### src/rtl/pipelined_cascade_reduce_if.sv
// Streaming bus for the pipelined cascade reducer: an input beat channel
// (word + operator) and a result channel (y, break index, operator echo),
// each with its own valid/ready pair.
interface pipelined_cascade_reduce_if #(
    parameter int LENGTH = 8
);
    localparam int IW = $clog2(LENGTH + 1);

    logic              in_valid;
    logic              in_ready;
    logic [LENGTH-1:0] in_data;
    logic [1:0]        in_mode;

    logic              out_valid;
    logic              out_ready;
    logic              out_y;
    logic [IW-1:0]     out_idx;
    logic [1:0]        out_mode;

    // Producer of beats / consumer of results
    modport master (
        output in_valid, in_data, in_mode, out_ready,
        input  in_ready, out_valid, out_y, out_idx, out_mode
    );

    // The reducer itself
    modport slave (
        input  in_valid, in_data, in_mode, out_ready,
        output in_ready, out_valid, out_y, out_idx, out_mode
    );
endinterface

### src/rtl/pipelined_cascade_reduce.sv
// Pipelined bit-cascade reducer. A LENGTH-bit word is folded with AND, OR,
// XOR or XNOR, SEG bits per pipeline stage, lowest bit first. For AND/OR the
// index of the first bit that breaks the cascade is tracked alongside the
// accumulator. Each stage holds one beat; a stage may load when it is empty
// or when the stage after it is loading too, so the pipeline stalls as a
// whole behind out_ready without dropping or duplicating beats.
module pipelined_cascade_reduce #(
    parameter int LENGTH = 8,
    parameter int SEG    = 4
) (
    input  logic clk,
    input  logic rst_n,
    pipelined_cascade_reduce_if.slave bus
);
    localparam int STAGES = (LENGTH + SEG - 1) / SEG;
    localparam int IW     = $clog2(LENGTH + 1);

    localparam logic [1:0] MODE_AND  = 2'b00;
    localparam logic [1:0] MODE_OR   = 2'b01;
    localparam logic [1:0] MODE_XNOR = 2'b11;

    genvar gi;
    generate
        for (gi = 0; gi < STAGES; gi++) begin : stage_g
            // Bit window handled here; the final stage may own fewer than SEG bits.
            localparam int LO  = gi * SEG;
            localparam int NB  = ((LENGTH - LO) < SEG) ? (LENGTH - LO) : SEG;
            localparam int REM = LENGTH - LO - NB;

            // Beat arriving at this stage: bits not yet folded plus partial state
            logic [LENGTH-LO-1:0] din;
            logic                 valid_in;
            logic [1:0]           mode_in;
            logic                 acc_in;
            logic                 found_in;
            logic [IW-1:0]        idx_in;

            // Stage registers
            logic                 valid_q;
            logic [1:0]           mode_q;
            logic                 acc_q;
            logic [IW-1:0]        idx_q;

            // Fold results and the value actually loaded into idx_q
            logic                 acc_d;
            logic                 found_d;
            logic [IW-1:0]        idx_d;
            logic [IW-1:0]        idx_load;

            logic                 ready;

            if (gi == 0) begin : head_g
                // First stage starts every beat from the operator's identity
                assign din      = bus.in_data;
                assign valid_in = bus.in_valid;
                assign mode_in  = bus.in_mode;
                assign acc_in   = (bus.in_mode == MODE_AND);
                assign found_in = 1'b0;
                assign idx_in   = '0;
            end else begin : link_g
                assign din      = stage_g[gi-1].carry_g.rem_q;
                assign valid_in = stage_g[gi-1].valid_q;
                assign mode_in  = stage_g[gi-1].mode_q;
                assign acc_in   = stage_g[gi-1].acc_q;
                assign found_in = stage_g[gi-1].carry_g.found_q;
                assign idx_in   = stage_g[gi-1].idx_q;
            end

            // Readiness ripples back from the output: empty stages always accept
            if (gi == STAGES - 1) begin : tail_rdy_g
                assign ready = !valid_q | bus.out_ready;
            end else begin : mid_rdy_g
                assign ready = !valid_q | stage_g[gi+1].ready;
            end

            // Fold this stage's bits in ascending order; only the first break is kept
            always_comb begin
                acc_d   = acc_in;
                found_d = found_in;
                idx_d   = idx_in;
                for (int j = 0; j < NB; j++) begin
                    case (mode_in)
                        MODE_AND: begin
                            if (!found_d && !din[j]) begin
                                found_d = 1'b1;
                                idx_d   = IW'(LO + j);
                            end
                            acc_d = acc_d & din[j];
                        end
                        MODE_OR: begin
                            if (!found_d && din[j]) begin
                                found_d = 1'b1;
                                idx_d   = IW'(LO + j);
                            end
                            acc_d = acc_d | din[j];
                        end
                        default: acc_d = acc_d ^ din[j];
                    endcase
                end
            end

            // The final stage resolves "no break seen" to LENGTH so out_idx is final
            assign idx_load = (gi == STAGES - 1) ? (found_d ? idx_d : IW'(LENGTH)) : idx_d;

            // Stage state advances only while this stage is allowed to move
            always_ff @(posedge clk) begin
                if (!rst_n) begin
                    valid_q <= 1'b0;
                    mode_q  <= 2'b00;
                    acc_q   <= 1'b0;
                    idx_q   <= '0;
                end else if (ready) begin
                    valid_q <= valid_in;
                    mode_q  <= mode_in;
                    acc_q   <= acc_d;
                    idx_q   <= idx_load;
                end
            end

            if (REM > 0) begin : carry_g
                logic [REM-1:0] rem_q;
                logic           found_q;

                // Unfolded upper bits and the break flag travel on to the next stage
                always_ff @(posedge clk) begin
                    if (!rst_n) begin
                        rem_q   <= '0;
                        found_q <= 1'b0;
                    end else if (ready) begin
                        rem_q   <= din[LENGTH-LO-1:NB];
                        found_q <= found_d;
                    end
                end
            end
        end
    endgenerate

    assign bus.in_ready  = stage_g[0].ready;
    assign bus.out_valid = stage_g[STAGES-1].valid_q;
    assign bus.out_mode  = stage_g[STAGES-1].mode_q;
    assign bus.out_idx   = stage_g[STAGES-1].idx_q;
    // XNOR is folded as XOR and inverted only at the very end
    assign bus.out_y     = (stage_g[STAGES-1].mode_q == MODE_XNOR) ? ~stage_g[STAGES-1].acc_q
                                                                   :  stage_g[STAGES-1].acc_q;
endmodule
### src/flat_wrapper.sv
// flat-port wrapper written by rule: the top's interface ports become plain ports
module pipelined_cascade_reduce_flat 
#(
    parameter int LENGTH = 8,
    parameter int SEG    = 4
)
  (clk, rst_n, bus_in_valid, bus_in_data, bus_in_mode, bus_out_ready, bus_in_ready, bus_out_valid, bus_out_y, bus_out_idx, bus_out_mode);
  pipelined_cascade_reduce_if #(.LENGTH(LENGTH)) bus_i ();
  input  logic clk;
  input  logic rst_n;
  input wire logic [$bits(bus_i.in_valid)-1:0] bus_in_valid;
  input wire logic [$bits(bus_i.in_data)-1:0] bus_in_data;
  input wire logic [$bits(bus_i.in_mode)-1:0] bus_in_mode;
  input wire logic [$bits(bus_i.out_ready)-1:0] bus_out_ready;
  output wire logic [$bits(bus_i.in_ready)-1:0] bus_in_ready;
  output wire logic [$bits(bus_i.out_valid)-1:0] bus_out_valid;
  output wire logic [$bits(bus_i.out_y)-1:0] bus_out_y;
  output wire logic [$bits(bus_i.out_idx)-1:0] bus_out_idx;
  output wire logic [$bits(bus_i.out_mode)-1:0] bus_out_mode;
  assign bus_i.in_valid = bus_in_valid;
  assign bus_i.in_data = bus_in_data;
  assign bus_i.in_mode = bus_in_mode;
  assign bus_i.out_ready = bus_out_ready;
  assign bus_in_ready = bus_i.in_ready;
  assign bus_out_valid = bus_i.out_valid;
  assign bus_out_y = bus_i.out_y;
  assign bus_out_idx = bus_i.out_idx;
  assign bus_out_mode = bus_i.out_mode;
  pipelined_cascade_reduce #(.LENGTH(LENGTH), .SEG(SEG)) u_core (.clk(clk), .rst_n(rst_n), .bus(bus_i));
endmodule
### config.mk
export PLATFORM = asap7
export DESIGN_NAME = pipelined_cascade_reduce_flat
export DESIGN_NICKNAME = d
export VERILOG_FILES = /design/src/rtl/pipelined_cascade_reduce_if.sv /design/src/rtl/pipelined_cascade_reduce.sv /design/src/flat_wrapper.sv
export SDC_FILE = /design/constraint.sdc
export NUM_CORES = 1
export LEC_CHECK = 0
export BUFFER_PORTS_ARGS = -buffer_cell BUFx2_ASAP7_75t_R
export CAP_MARGIN = 15
export CORE_ASPECT_RATIO = 1.75
export CORE_MARGIN = 1
export CORE_UTILIZATION = 45
export CORNER = WC
export CTS_CLUSTER_DIAMETER = 5
export DETAILED_ROUTE_END_ITERATION = 10
export PLACE_DENSITY = 0.67
export SKIP_CTS_REPAIR_TIMING = 1
export SLEW_MARGIN = 5
export SYNTH_ARGS = -nofsm -noshare
export SYNTH_HDL_FRONTEND = slang
export SYNTH_SLANG_ARGS = --single-unit
### constraint.sdc
# times in ps, capacitances in fF
create_clock -name clk -period 510 [get_ports clk]
set_clock_uncertainty 15 [all_clocks]
set_input_delay 0 -clock clk [delete_from_list [all_inputs] [get_ports clk]]
set_output_delay 0 -clock clk [all_outputs]
set_load 1 [all_outputs]
# Word level (Yosys, flattened, before mapping)

Cells that the tools add are included.

Memories kept: 0
Bits in latches: 0
ROM bits: 0
Bits in registers: 21
Memory bits (writable): 0

$add $sub $neg: 0
Multiply operators: 0
Reduce and logical (&&, ||, !) cells: 32
Div/mod/pow operators: 0
Eq/ne operators: 3
Bitwise operators: 27
Multiplexer cells: 55
Shift-type cells: 0
Order comparisons: 0

Operators with widths:

| cell               | number |
|---|---|
| $pmux 4 s2         | 7 |
| $mux 4             | 13 |
| $pmux 1 s2         | 16 |
| $mux 1             | 19 |
| $logic_not 1->1    | 16 |
| $logic_and 1x1->1  | 14 |
| $or 1x1->1         | 10 |
| $and 1x1->1        | 8 |
| $xor 1x1->1        | 8 |
| $eq 2x1->1 const B | 2 |
| $logic_not 2->1    | 2 |
| $eq 2x2->1 const B | 1 |
| $not 1->1          | 1 |

# Depth between registers and ports, before layout

Gate-level depths: netlist of run 1.

Word-level depth: 17
Depth in mapped cells: 8
Depth with buffers taken out: 5

# Worst setup path after synthesis of run 1

No wires, ideal clock.

Kind: flip-flop to flip-flop
From: reg u_core.stage_g[0].mode_q[0]
To: reg u_core.stage_g[1].idx_q[2], in the netlist u_core.bus.out_idx[2]
Setup time: 7.9 ps
Buffers on the path: 2
Arrival time: 369.2 ps
Stages on the path, launching flop included: 8
Period minus slack after synthesis: 392.2 ps
Path slack: 117.8 ps
Required time: 487.1 ps
Path through: DFFHQNx1 BUFx6f XNOR2x1 AND2x4 OA211x2 OR4x1 OA211x2 BUFx6f

Cells in the longest elaborated chain, start to end: 15
Elaborated cells between the ends (all ways): 32
Those cells by class: eq/ne (1); mux (21); reduce/logical (10)

RTL lines:

| what                                          | line                                                           | RTL |
|---|---|---|
| start: declaration                            | pipelined_cascade_reduce.sv:40                                 | `logic [1:0] mode_q;` |
| start signal: assignment                      | pipelined_cascade_reduce.sv:114                                | `mode_q <= mode_in;` |
| $eq 2x1->1 or $logic_not 2->1 (tied branches) | pipelined_cascade_reduce.sv:82                                 | `case (mode_in)` |
| $pmux 1 s2                                    | pipelined_cascade_reduce.sv:82                                 |  |
| $logic_not 1->1                               | pipelined_cascade_reduce.sv:84, pipelined_cascade_reduce.sv:91 |  |
| $logic_and 1x1->1, on equally long branches   | pipelined_cascade_reduce.sv:91, pipelined_cascade_reduce.sv:84 |  |
| $mux 1, on equally long branches              | pipelined_cascade_reduce.sv:91, pipelined_cascade_reduce.sv:84 |  |
| $pmux 1 s2                                    | pipelined_cascade_reduce.sv:82                                 |  |
| $logic_not 1->1                               | pipelined_cascade_reduce.sv:84, pipelined_cascade_reduce.sv:91 |  |
| $logic_and 1x1->1, on equally long branches   | pipelined_cascade_reduce.sv:91, pipelined_cascade_reduce.sv:84 |  |
| $mux 1, on equally long branches              | pipelined_cascade_reduce.sv:91, pipelined_cascade_reduce.sv:84 |  |
| $pmux 1 s2                                    | pipelined_cascade_reduce.sv:82                                 |  |
| $logic_not 1->1                               | pipelined_cascade_reduce.sv:84, pipelined_cascade_reduce.sv:91 |  |
| $logic_and 1x1->1, on equally long branches   | pipelined_cascade_reduce.sv:91, pipelined_cascade_reduce.sv:84 |  |
| $mux 4 (tied with other cells)                | pipelined_cascade_reduce.sv:91                                 | `if (!found_d && din[j]) begin` |
| $pmux 4 s2 or $pmux 1 s2 (tied branches)      | pipelined_cascade_reduce.sv:82                                 |  |
| $mux 4 (*)                                    | pipelined_cascade_reduce.sv:103                                | `assign idx_load = (gi == STAGES - 1) ? (found_d ? idx_d : IW'(LENGTH)) : idx_d;` |
| end signal: assignment                        | pipelined_cascade_reduce.sv:116                                | `idx_q <= idx_load;` |
| end: declaration                              | pipelined_cascade_reduce.sv:42                                 | `logic [IW-1:0] idx_q;` |

Mark *: on every way between the ends. The rest lies on a longest branch, timed or not.
A chain may end at the register's enable or synchronous reset.

# Worst setup path in the final report of run 1

Same ends and word-level chain as after synthesis.

==> results.toml, run 1 <==
[power]
power.density_mw_per_mm2 = 3740
p_sw_mw = 0.02334
p_seq_frac = 0.477
peakVddDrop_v = 0.001833
p_int_mw = 0.06083
switching_share = 0.2765
combPwrFrac = 0.261
p_leak_nw = 249.4
pwr-share-clk = 0.262
power_mw = 0.08441

[clock_tree]
clk_latency_ps = 69
root_buffer = "BUFx2"
cts_tree = "built"
clkTransAtPathRegs_ps = 53
clock_path_buffers = 2
numCtsBuffers = 3
cts.sinks = 19
htreeDepth = 1

[sta]
period_share = 0.8705
fin_crit_ps = 443.9
hold_violations = 0
tightest_slew_ps = 178.3
rsz0062_at_grt = "no"
final.setup.tns_ps = 0
slew_headroom = 0.4427
slew_violations = 0
max_freq_mhz = 2253
setup_viol = 0

[logic_synthesis]
synth_xor_xnor_area_share = 0.05103
synth_comb_area_leader = "compound AO/OA/AOI/OAI gates"
synth-seq-area-share = 0.2894
synth.area.top_cells = "DFFHQNx1 29%, OA211x2 12%, BUFx2 6.1%, NAND2x1 5.9%, INVx1 4.6%"
synthDominantCellAreaShare = 0.2894
ys_types = 26
yosysTopAreaCell = "DFFHQNx1"
synth_warnings = 1
syn_area_um2 = 19.14
synth_fa_ha_area_frac = 0
syn_inst = 162
ys_seq_elements = 19
synth_compound_area_frac = 0.2909
ys.flop_type = "DFFHQNx1"
synth-simple-area-share = 0.2254
postSynthNetCount = 176
synth.avg_cell_area_um2 = 0.1182
synthArstFlopShare = 0

[floorplanning]
die_w_um = 6.930
ios = 23
die-area_um2 = 73.65
rows = 31
die_y_um = 10.63
fp.coreArea_um2 = 40.68
start_util = 0.4706

[worst_setup_path]
end_kind = "flop"
r2r_end = "u_core.bus.out_idx[2]$_SDFFE_PN0P_"
r2r-start = "u_core.stage_g[0].mode_q[0]$_SDFFE_PN0P_"
worstSetupPathType = "reg -> reg"
critPathArrivalTime_ps = 497
critical_path_peak_fanout = 9
reg2reg_slack_ps = 66
cp.required_ps = 563
critPathLaunchType = "flop"
reg2reg_depth = 5

[placed_design]
dp_hpwl_um = 274.2
finalWeightedCongestion = 0.5679
dpl-instance-area_um2 = 20.69
port_buffers = 22

[worst_hold_path]
hold_path_end = "u_core.bus.out_idx[0]$_SDFFE_PN0P_"
min-delay-start = "rst_n"
holdPathStages = 3
hp-class = "in -> reg"

[route]
avgRoutedWirePerCell_um = 1.379
wl_m4_um = 18
dr_wl_m3_um = 206
dr.pass1.iters = 3
wl_m2_um = 107
drtIter0Drc = 19
dr_total_vias = 1369
ant_nets = 0
vias_per_cell = 5.520
drc_errors = 0
detail_route.wirelength_um = 342
top_layer = "M5"

[layout]
fin_area_um2 = 22.57
n_antenna_cell = 0
nets = 201
areaGrowthSynthToFinish_pct = 17.89
layout-drive-gt1-share = 0.4677

[global_route]
overflow = 0
grt_pass1_wl_um = 543
grt_start_max_net_pins = 19
grt_util_all_layers = 0.05757
grt_pass1_vias = 1343

[run_status]
outcome = "complete, no violations"

[flow_run]
cap_viol_max_count = 0
-- sequential cells by signal, summed over array words and instances (netlist names) --
signal,flops
u_core.stage_g.mode_q,2
u_core.stage_g.carry_g.rem_q,4
u_core.bus.out_idx,4
u_core.bus.out_mode,2
u_core.stage_g.valid_q,1
u_core.stage_g.carry_g.found_q,1
u_core.bus.out_valid,1
u_core.stage_g.idx_q,2
u_core.stage_g.acc_q,2
-- cell type report --
type                       instances  area, um^2
clock buffer                       4      0.4228
tap                               62       1.808
timing repair buffer              42       3.062
multi-input combinational        101       10.86
fill                             224       18.11
inverter                          20      0.8748
sequential                        19       5.540
-- synthesized netlist by cell type (all sizes together), types with 4 or more instances --
cell,count
OR3,7
BUF,22
NAND2,13
OA211,19
OAI21,5
OR2,5
INV,20
DFFHQN,19
AO21,7
OA21,7
XNOR2,5
AND3,4
AOI21,5
NOR2,9
-- cell families (layout without fill, tap and decap cells) --
group                     after synthesis  in the layout
and+or+nand+nor                        47             47
AOI/OAI and AO/OA                      48             48
xor gates and xnor gates                6              6
buffers and inverters                  42             66
DFF                                    19             19
-- cells in the final DEF, fill, tap and decap left out, types with 2 or more instances in the layout --
master and count:
OA211x2 19, OR2x2 5, AO32x1 2, AND4x1 3
OR4x1 3, AO21x1 7, AOI221x1 2, NAND2x1 13
INVx1 20, BUFx2 45, OAI21x1 5, OR3x1 7
NOR2x1 8, AND3x1 4, OA21x2 7, DFFHQNx1 19
XNOR2x2 4, AOI21x1 5, AND2x2 2
-- per-stage QoR --
stage	worst slack, ps	hold WS [ps]	instances	utilization
floorplan	117.8	0.8089	162	-
finish	66.05	4.289	248	0.5548
CTS	70.77	-55.45	228	0.5190
global route	54.26	3.076	248	0.5548
detailed placement	79.95	30.46	224	0.5086
global placement	82.29	29.71	224	0.5086
-- worst max-delay path, stage by stage, from the launching register on --
cell      delay (ps)
DFFHQNx1         143
INVx1             66
AND4x1            48
OA211x2           57
OR4x1             58
OA211x2           54
-- layer usage --
layer / track usage / vias to the layer above
M4: 0.01948 / 10
M2: 0.08963 / 730
M7: 0 / -
M5: 0.02392 / 0
M1: - / 589
M3: 0.1413 / 40
M6: 0 / 0
-- how the worst max path moves through the flow --
stage	slack (ps)	from	cells past startpoint	endpoint
floorplan	118	u_core.stage_g[0].mode_q[0]$_SDFFE_PN0P_	7	u_core.bus.out_idx[2]$_SDFFE_PN0P_
global placement	82	u_core.stage_g[0].mode_q[1]$_SDFFE_PN0P_	5	u_core.bus.out_idx[2]$_SDFFE_PN0P_
global route	54	u_core.bus.out_valid$_SDFFE_PN0P_	6	u_core.stage_g[0].carry_g.rem_q[3]$_SDFFE_PN0P_
detailed placement	80	u_core.stage_g[0].mode_q[0]$_SDFFE_PN0P_	5	u_core.bus.out_idx[2]$_SDFFE_PN0P_
CTS	71	u_core.stage_g[0].mode_q[0]$_SDFFE_PN0P_	5	u_core.bus.out_idx[2]$_SDFFE_PN0P_
finish	66	u_core.stage_g[0].mode_q[0]$_SDFFE_PN0P_	5	u_core.bus.out_idx[2]$_SDFFE_PN0P_
-- power groups by stage --
stage	Sequential [mW]	Combinational [mW]	Clock [mW]
2_1_floorplan	0.0402	0.0192	0
3_3_place_gp	0.0416	0.0198	0
3_5_place_dp	0.0417	0.0200	0
4_1_cts	0.0402	0.0200	0.0224
5_1_grt	0.0405	0.0231	0.0234
6_report	0.0402	0.0221	0.0221
(Power assumes the default switching activity.)
==> inputs of run 2 (changes only) <==
- CORE_UTILIZATION: 45 -> 57
- CTS_CLUSTER_SIZE: unset -> 14
- PLACE_DENSITY: 0.67 -> 0.81
==> results.toml, run 2 (synthesis results as in run 1) <==
[sta]
final.setup.tns_ps = 0
tightest_slew_ps = 151.9
rsz0062_at_grt = "no"
setup_viol = 0
slew_headroom = 0.5254
max_freq_mhz = 2257
hold_violations = 0
slew_violations = 0
fin_crit_ps = 443.1
period_share = 0.8687

[route]
dr_wl_m3_um = 211
drc_errors = 0
wl_m2_um = 104
detail_route.wirelength_um = 347
dr_total_vias = 1405
ant_nets = 0
avgRoutedWirePerCell_um = 1.446
wl_m4_um = 16
dr.pass1.iters = 4
drtIter0Drc = 32
vias_per_cell = 5.854

[worst_setup_path]
critical_path_peak_fanout = 12
r2r-start = "u_core.bus.out_valid$_SDFFE_PN0P_"
crit_start = "u_core.bus.out_valid$_SDFFE_PN0P_"
end_kind = "output port"
reg2reg_depth = 5
critPathArrivalTime_ps = 428
reg2reg_slack_ps = 76
r2r_end = "u_core.stage_g[0].acc_q$_SDFFE_PN0P_"
cp.required_ps = 495
critPathLaunchType = "flop"
crit_path_end = "bus_in_ready"
worstSetupPathType = "reg -> out"

[power]
power.density_mw_per_mm2 = 3789
p_leak_nw = 245.8
peakVddDrop_v = 0.001340

[layout]
fillers = 184
final_core_util = 0.6813
final_cell_mix = "43 x BUFx2, 20 x INVx1, 19 x OA211x2, 19 x DFFHQNx1, 13 x NAND2x1"
n_antenna_cell = 0
areaGrowthSynthToFinish_pct = 16.22
layout-drive-gt1-share = 0.4620
nets = 199
fin_area_um2 = 22.25
layout_commonest_cell = "BUFx2"

[clock_tree]
cts.sinks = 19
clk_latency_ps = 70
clkTransAtPathRegs_ps = 54
numCtsBuffers = 3
clock_path_buffers = 2
htreeDepth = 1
cts_tree = "built"
root_buffer = "BUFx2"

[placed_design]
dpl-instance-area_um2 = 20.59
finalWeightedCongestion = 0.5596
dp_hpwl_um = 275.9
port_buffers = 22

[run_status]
outcome = "complete, no violations"

[floorplanning]
die-area_um2 = 61.66
start_util = 0.5862
die_y_um = 9.665
fp.coreArea_um2 = 32.66
die_w_um = 6.380
rows = 28
ios = 23

[worst_hold_path]
hp-class = "in -> reg"

[global_route]
grt_util_all_layers = 0.06938
grt_pass1_vias = 1343
grt_pass1_wl_um = 548
overflow = 0
grt_start_max_net_pins = 19

[flow_run]
cap_viol_max_count = 0
==> run 2: changes by cell type in the layout (fill, tap and decap cells not counted) <==
cell | previous run | this run
BUFx2 | 45 | 43
==> run 2: worst max-delay path: stages (launching register included) <==
cell and delay [ps]:
DFFHQNx1 109, OR2x2 68, NOR2x2 50, INVx1 76, BUFx2 53
==> run 2: layout make-up <==
| cell class | instances | area (um^2) | area share |
|---|---|---|---|
| clock buffer | 4 | 0.4228 | 0.01900 |
| multi-input combinational | 101 | 10.86 | 0.4882 |
| inverter | 20 | 0.8748 | 0.03932 |
| sequential | 19 | 5.540 | 0.2490 |
| timing repair buffer | 40 | 2.916 | 0.1311 |
| tap | 56 | 1.633 | 0.07339 |
==> run 2: worst min path at each step <==
stage | from | to | slack (ps) | depth (start not counted)
finish | bus_out_ready | u_core.bus.out_idx[0]$_SDFFE_PN0P_ | 6 | 4
global route | bus_out_ready | u_core.bus.out_idx[0]$_SDFFE_PN0P_ | 5 | 4
CTS | bus_in_valid | u_core.stage_g[0].valid_q$_SDFFE_PN0P_ | -58 | 2
detailed placement | bus_in_valid | u_core.stage_g[0].valid_q$_SDFFE_PN0P_ | 28 | 2
global placement | bus_in_valid | u_core.stage_g[0].valid_q$_SDFFE_PN0P_ | 28 | 2
floorplan | rst_n | u_core.bus.out_valid$_SDFFE_PN0P_ | 0.8 | 2
==> run 2: power by group <==
part           switching [mW]  leakage, nW  internal (mW)
sequential            0.00303         52.9         0.0370
combinational         0.00933          186         0.0124
clock                  0.0111         7.07         0.0112
==> run 2: per-layer routing <==
layer,up-vias,part of all wire,GRT usage
M1,585,-,-
M2,746,0.30,0.1012
M3,59,0.61,0.1818
M4,15,0.046,0.01214
M5,0,0.040,0.03497
M6,0,0,0
M7,-,0,0
==> run 2: through the flow <==
stage                     worst slack [ps]  total power, mW  hold WS [ps]  instances
after global routing                 45.14          0.08654         5.022        240
after detailed placement             81.26          0.06174         27.98        219
final                                66.95          0.08430         5.755        240
after floorplan                      117.8          0.05937        0.8089        162
after global placement               81.72          0.06129         27.73        219
after CTS                            64.76          0.08290        -57.72        223
==> inputs of run 3 (changes only) <==
- ABC_AREA: unset -> 1
- CORE_UTILIZATION: 57 -> 58
==> results.toml, run 3 <==
[run_status]
outcome = "complete, but fails checks"
violations = "hold timing"

[route]
detail_route.wirelength_um = 451
avgRoutedWirePerCell_um = 1.446
drc_errors = 0
dr_total_vias = 1834
ant_nets = 0
dr.pass1.iters = 2
drtIter0Drc = 76
vias_per_cell = 5.878

[power]
peakVddDrop_v = 0.002160
p_leak_nw = 323.8
power.density_mw_per_mm2 = 3830

[sta]
max_freq_mhz = 2150
slew_violations = 0
period_share = 0.9122
setup_viol = 0
slew_headroom = 0.6391
final.setup.tns_ps = 0
tightest_slew_ps = 115.5
hold_ws_ps = -1.317
fin_crit_ps = 465.2
hold_violations = 1
rsz0062_at_grt = "no"

[logic_synthesis]
yosysTopAreaCell = "DFFHQNx1"
synthTopCellsByCount = "32 x INVx1, 21 x AOI21x1, 20 x OA21x2, 19 x DFFHQNx1, 18 x NOR2x1"
synthArstFlopShare = 0
ys_seq_elements = 19
syn_inst = 201
ys_types = 32
yosys.cell_count.top_type = "INVx1"
postSynthNetCount = 215
synth.area.top_cells = "DFFHQNx1 24%, AOI21x1 11%, OA21x2 8.8%, NOR2x1 6.8%, INVx1 6.0%"
synth-seq-area-share = 0.2393
synth_warnings = 1
synthDominantCellAreaShare = 0.2393
ys.flop_type = "DFFHQNx1"
syn_area_um2 = 23.15
synth.avg_cell_area_um2 = 0.1152

[worst_setup_path]
cp.required_ps = 541
critPathArrivalTime_ps = 496
critical_path_peak_fanout = 9
r2r-start = "u_core.stage_g[0].mode_q[1]$_SDFFE_PN0P_"
cp_top_family = "simple AND/OR/NAND/NOR gates"
crit_slowest_cell = "DFFHQNx1"
cp_slowest_stage_delay_ps = 86
critPathLaunchType = "flop"
worst-path-buf-inv = 2
path_cells = "BUFx3 > INVx8 > NOR2x2 > OR3x1 > NAND2x2 > AND3x4 > AOI21x1 > AOI21x1 > OAI21x1 > AOI21x1"
cpMostUsedCell = "AOI21x1"
worstSetupPathType = "reg -> reg"
crit_start = "u_core.stage_g[0].mode_q[1]$_SDFFE_PN0P_"
end_kind = "flop"

[layout]
fin_area_um2 = 28.77
layout_commonest_cell = "BUFx2"
layout-drive-gt1-share = 0.4167
nets = 267
final_cell_mix = "55 x BUFx2, 32 x INVx1, 21 x AOI21x1, 20 x OA21x2, 19 x DFFHQNx1"
areaGrowthSynthToFinish_pct = 24.24
n_antenna_cell = 0

[floorplanning]
rows = 30
die_y_um = 10.36
die_w_um = 6.776
start_util = 0.6084
die-area_um2 = 70.19
ios = 23
fp.coreArea_um2 = 38.05

[clock_tree]
root_buffer = "BUFx2"
clock_path_buffers = 2
numCtsBuffers = 3
htreeDepth = 1
clkTransAtPathRegs_ps = 58
clk_latency_ps = 70
cts.sinks = 19
cts_tree = "built"

[placed_design]
dpl-instance-area_um2 = 26.00
finalWeightedCongestion = 0.5997
dp_hpwl_um = 372.4
port_buffers = 22

[global_route]
grt_pass1_vias = 1761
overflow = 0
grt_util_all_layers = 0.08003
grt_start_max_net_pins = 14
grt_pass1_wl_um = 726

[worst_hold_path]
hp-class = "in -> reg"
min-delay-start = "bus_in_mode[1]"

[flow_run]
cap_viol_max_count = 0
-- run 3: final cells by class --
cell class / instances / area [um^2]
repair buffers: 53 / 3.878
inverters: 36 / 1.735
fillers: 200 / 9.287
multi-input cells: 140 / 15.21
flip-flops and latches: 19 / 5.540
well taps: 60 / 1.750
clock buffers: 4 / 0.6561
-- run 3: path summary, 6_finish.rpt --
path | cells past startpoint | endpoint | slack [ps]
worst max-delay path | 10 | u_core.bus.out_idx[0]$_SDFFE_PN0P_ | 45
worst min-delay path | 5 | u_core.stage_g[0].acc_q$_SDFFE_PN0P_ | -1
worst max register to register | 10 | u_core.bus.out_idx[0]$_SDFFE_PN0P_ | 45
worst min register to register | 2 | u_core.bus.out_idx[1]$_SDFFE_PN0P_ | 83
-- run 3: power by group --
part	switching (mW)	total [mW]	leakage, nW	internal [mW]
logic	0.0209	0.0388	258	0.0176
clock network	0.0114	0.0316	12.7	0.0201
registers	0.00231	0.0399	53.2	0.0375
total	0.0347	0.110	324	0.0752
-- run 3: kinds of logic (layout without fill, tap and decap cells) --
logic type | after synthesis | in the layout | share of synthesized area
simple gates | 71 | 71 | 0.3331
compound gates | 67 | 67 | 0.3098
xor+xnor | 2 | 2 | 0.01385
flops | 19 | 19 | 0.2393
buf+inv | 42 | 93 | 0.1039
-- run 3: worst register-to-register path, stage delays in order, from the launching register on --
cell and delay [ps]:
DFFHQNx1 86, BUFx3 54, INVx8 25, NOR2x2 26
OR3x1 59, NAND2x2 31, AND3x4 49, AOI21x1 27
AOI21x1 29, OAI21x1 22, AOI21x1 20
-- run 3: per-stage QoR --
stage,setup slack (ps),std cells,utilization,power [mW]
floorplan,82.70,201,-,0.07128
global placement,62.56,279,0.6831,0.07599
detailed placement,51.72,279,0.6831,0.07694
CTS,46.25,283,0.7004,0.1072
global route,27.46,312,0.7559,0.1133
finish,44.78,312,0.7559,0.1102
-- run 3: layer usage --
| layer | up-vias | wire, um | track usage |
|---|---|---|---|
| M5 | 0 | 15 | 0.02844 |
| M4 | 22 | 20 | 0.01570 |
| M3 | 61 | 282 | 0.1933 |
| M2 | 990 | 134 | 0.1404 |
| M7 | - | 0 | 0 |
| M6 | 0 | 0 | 0 |
| M1 | 761 | - | - |
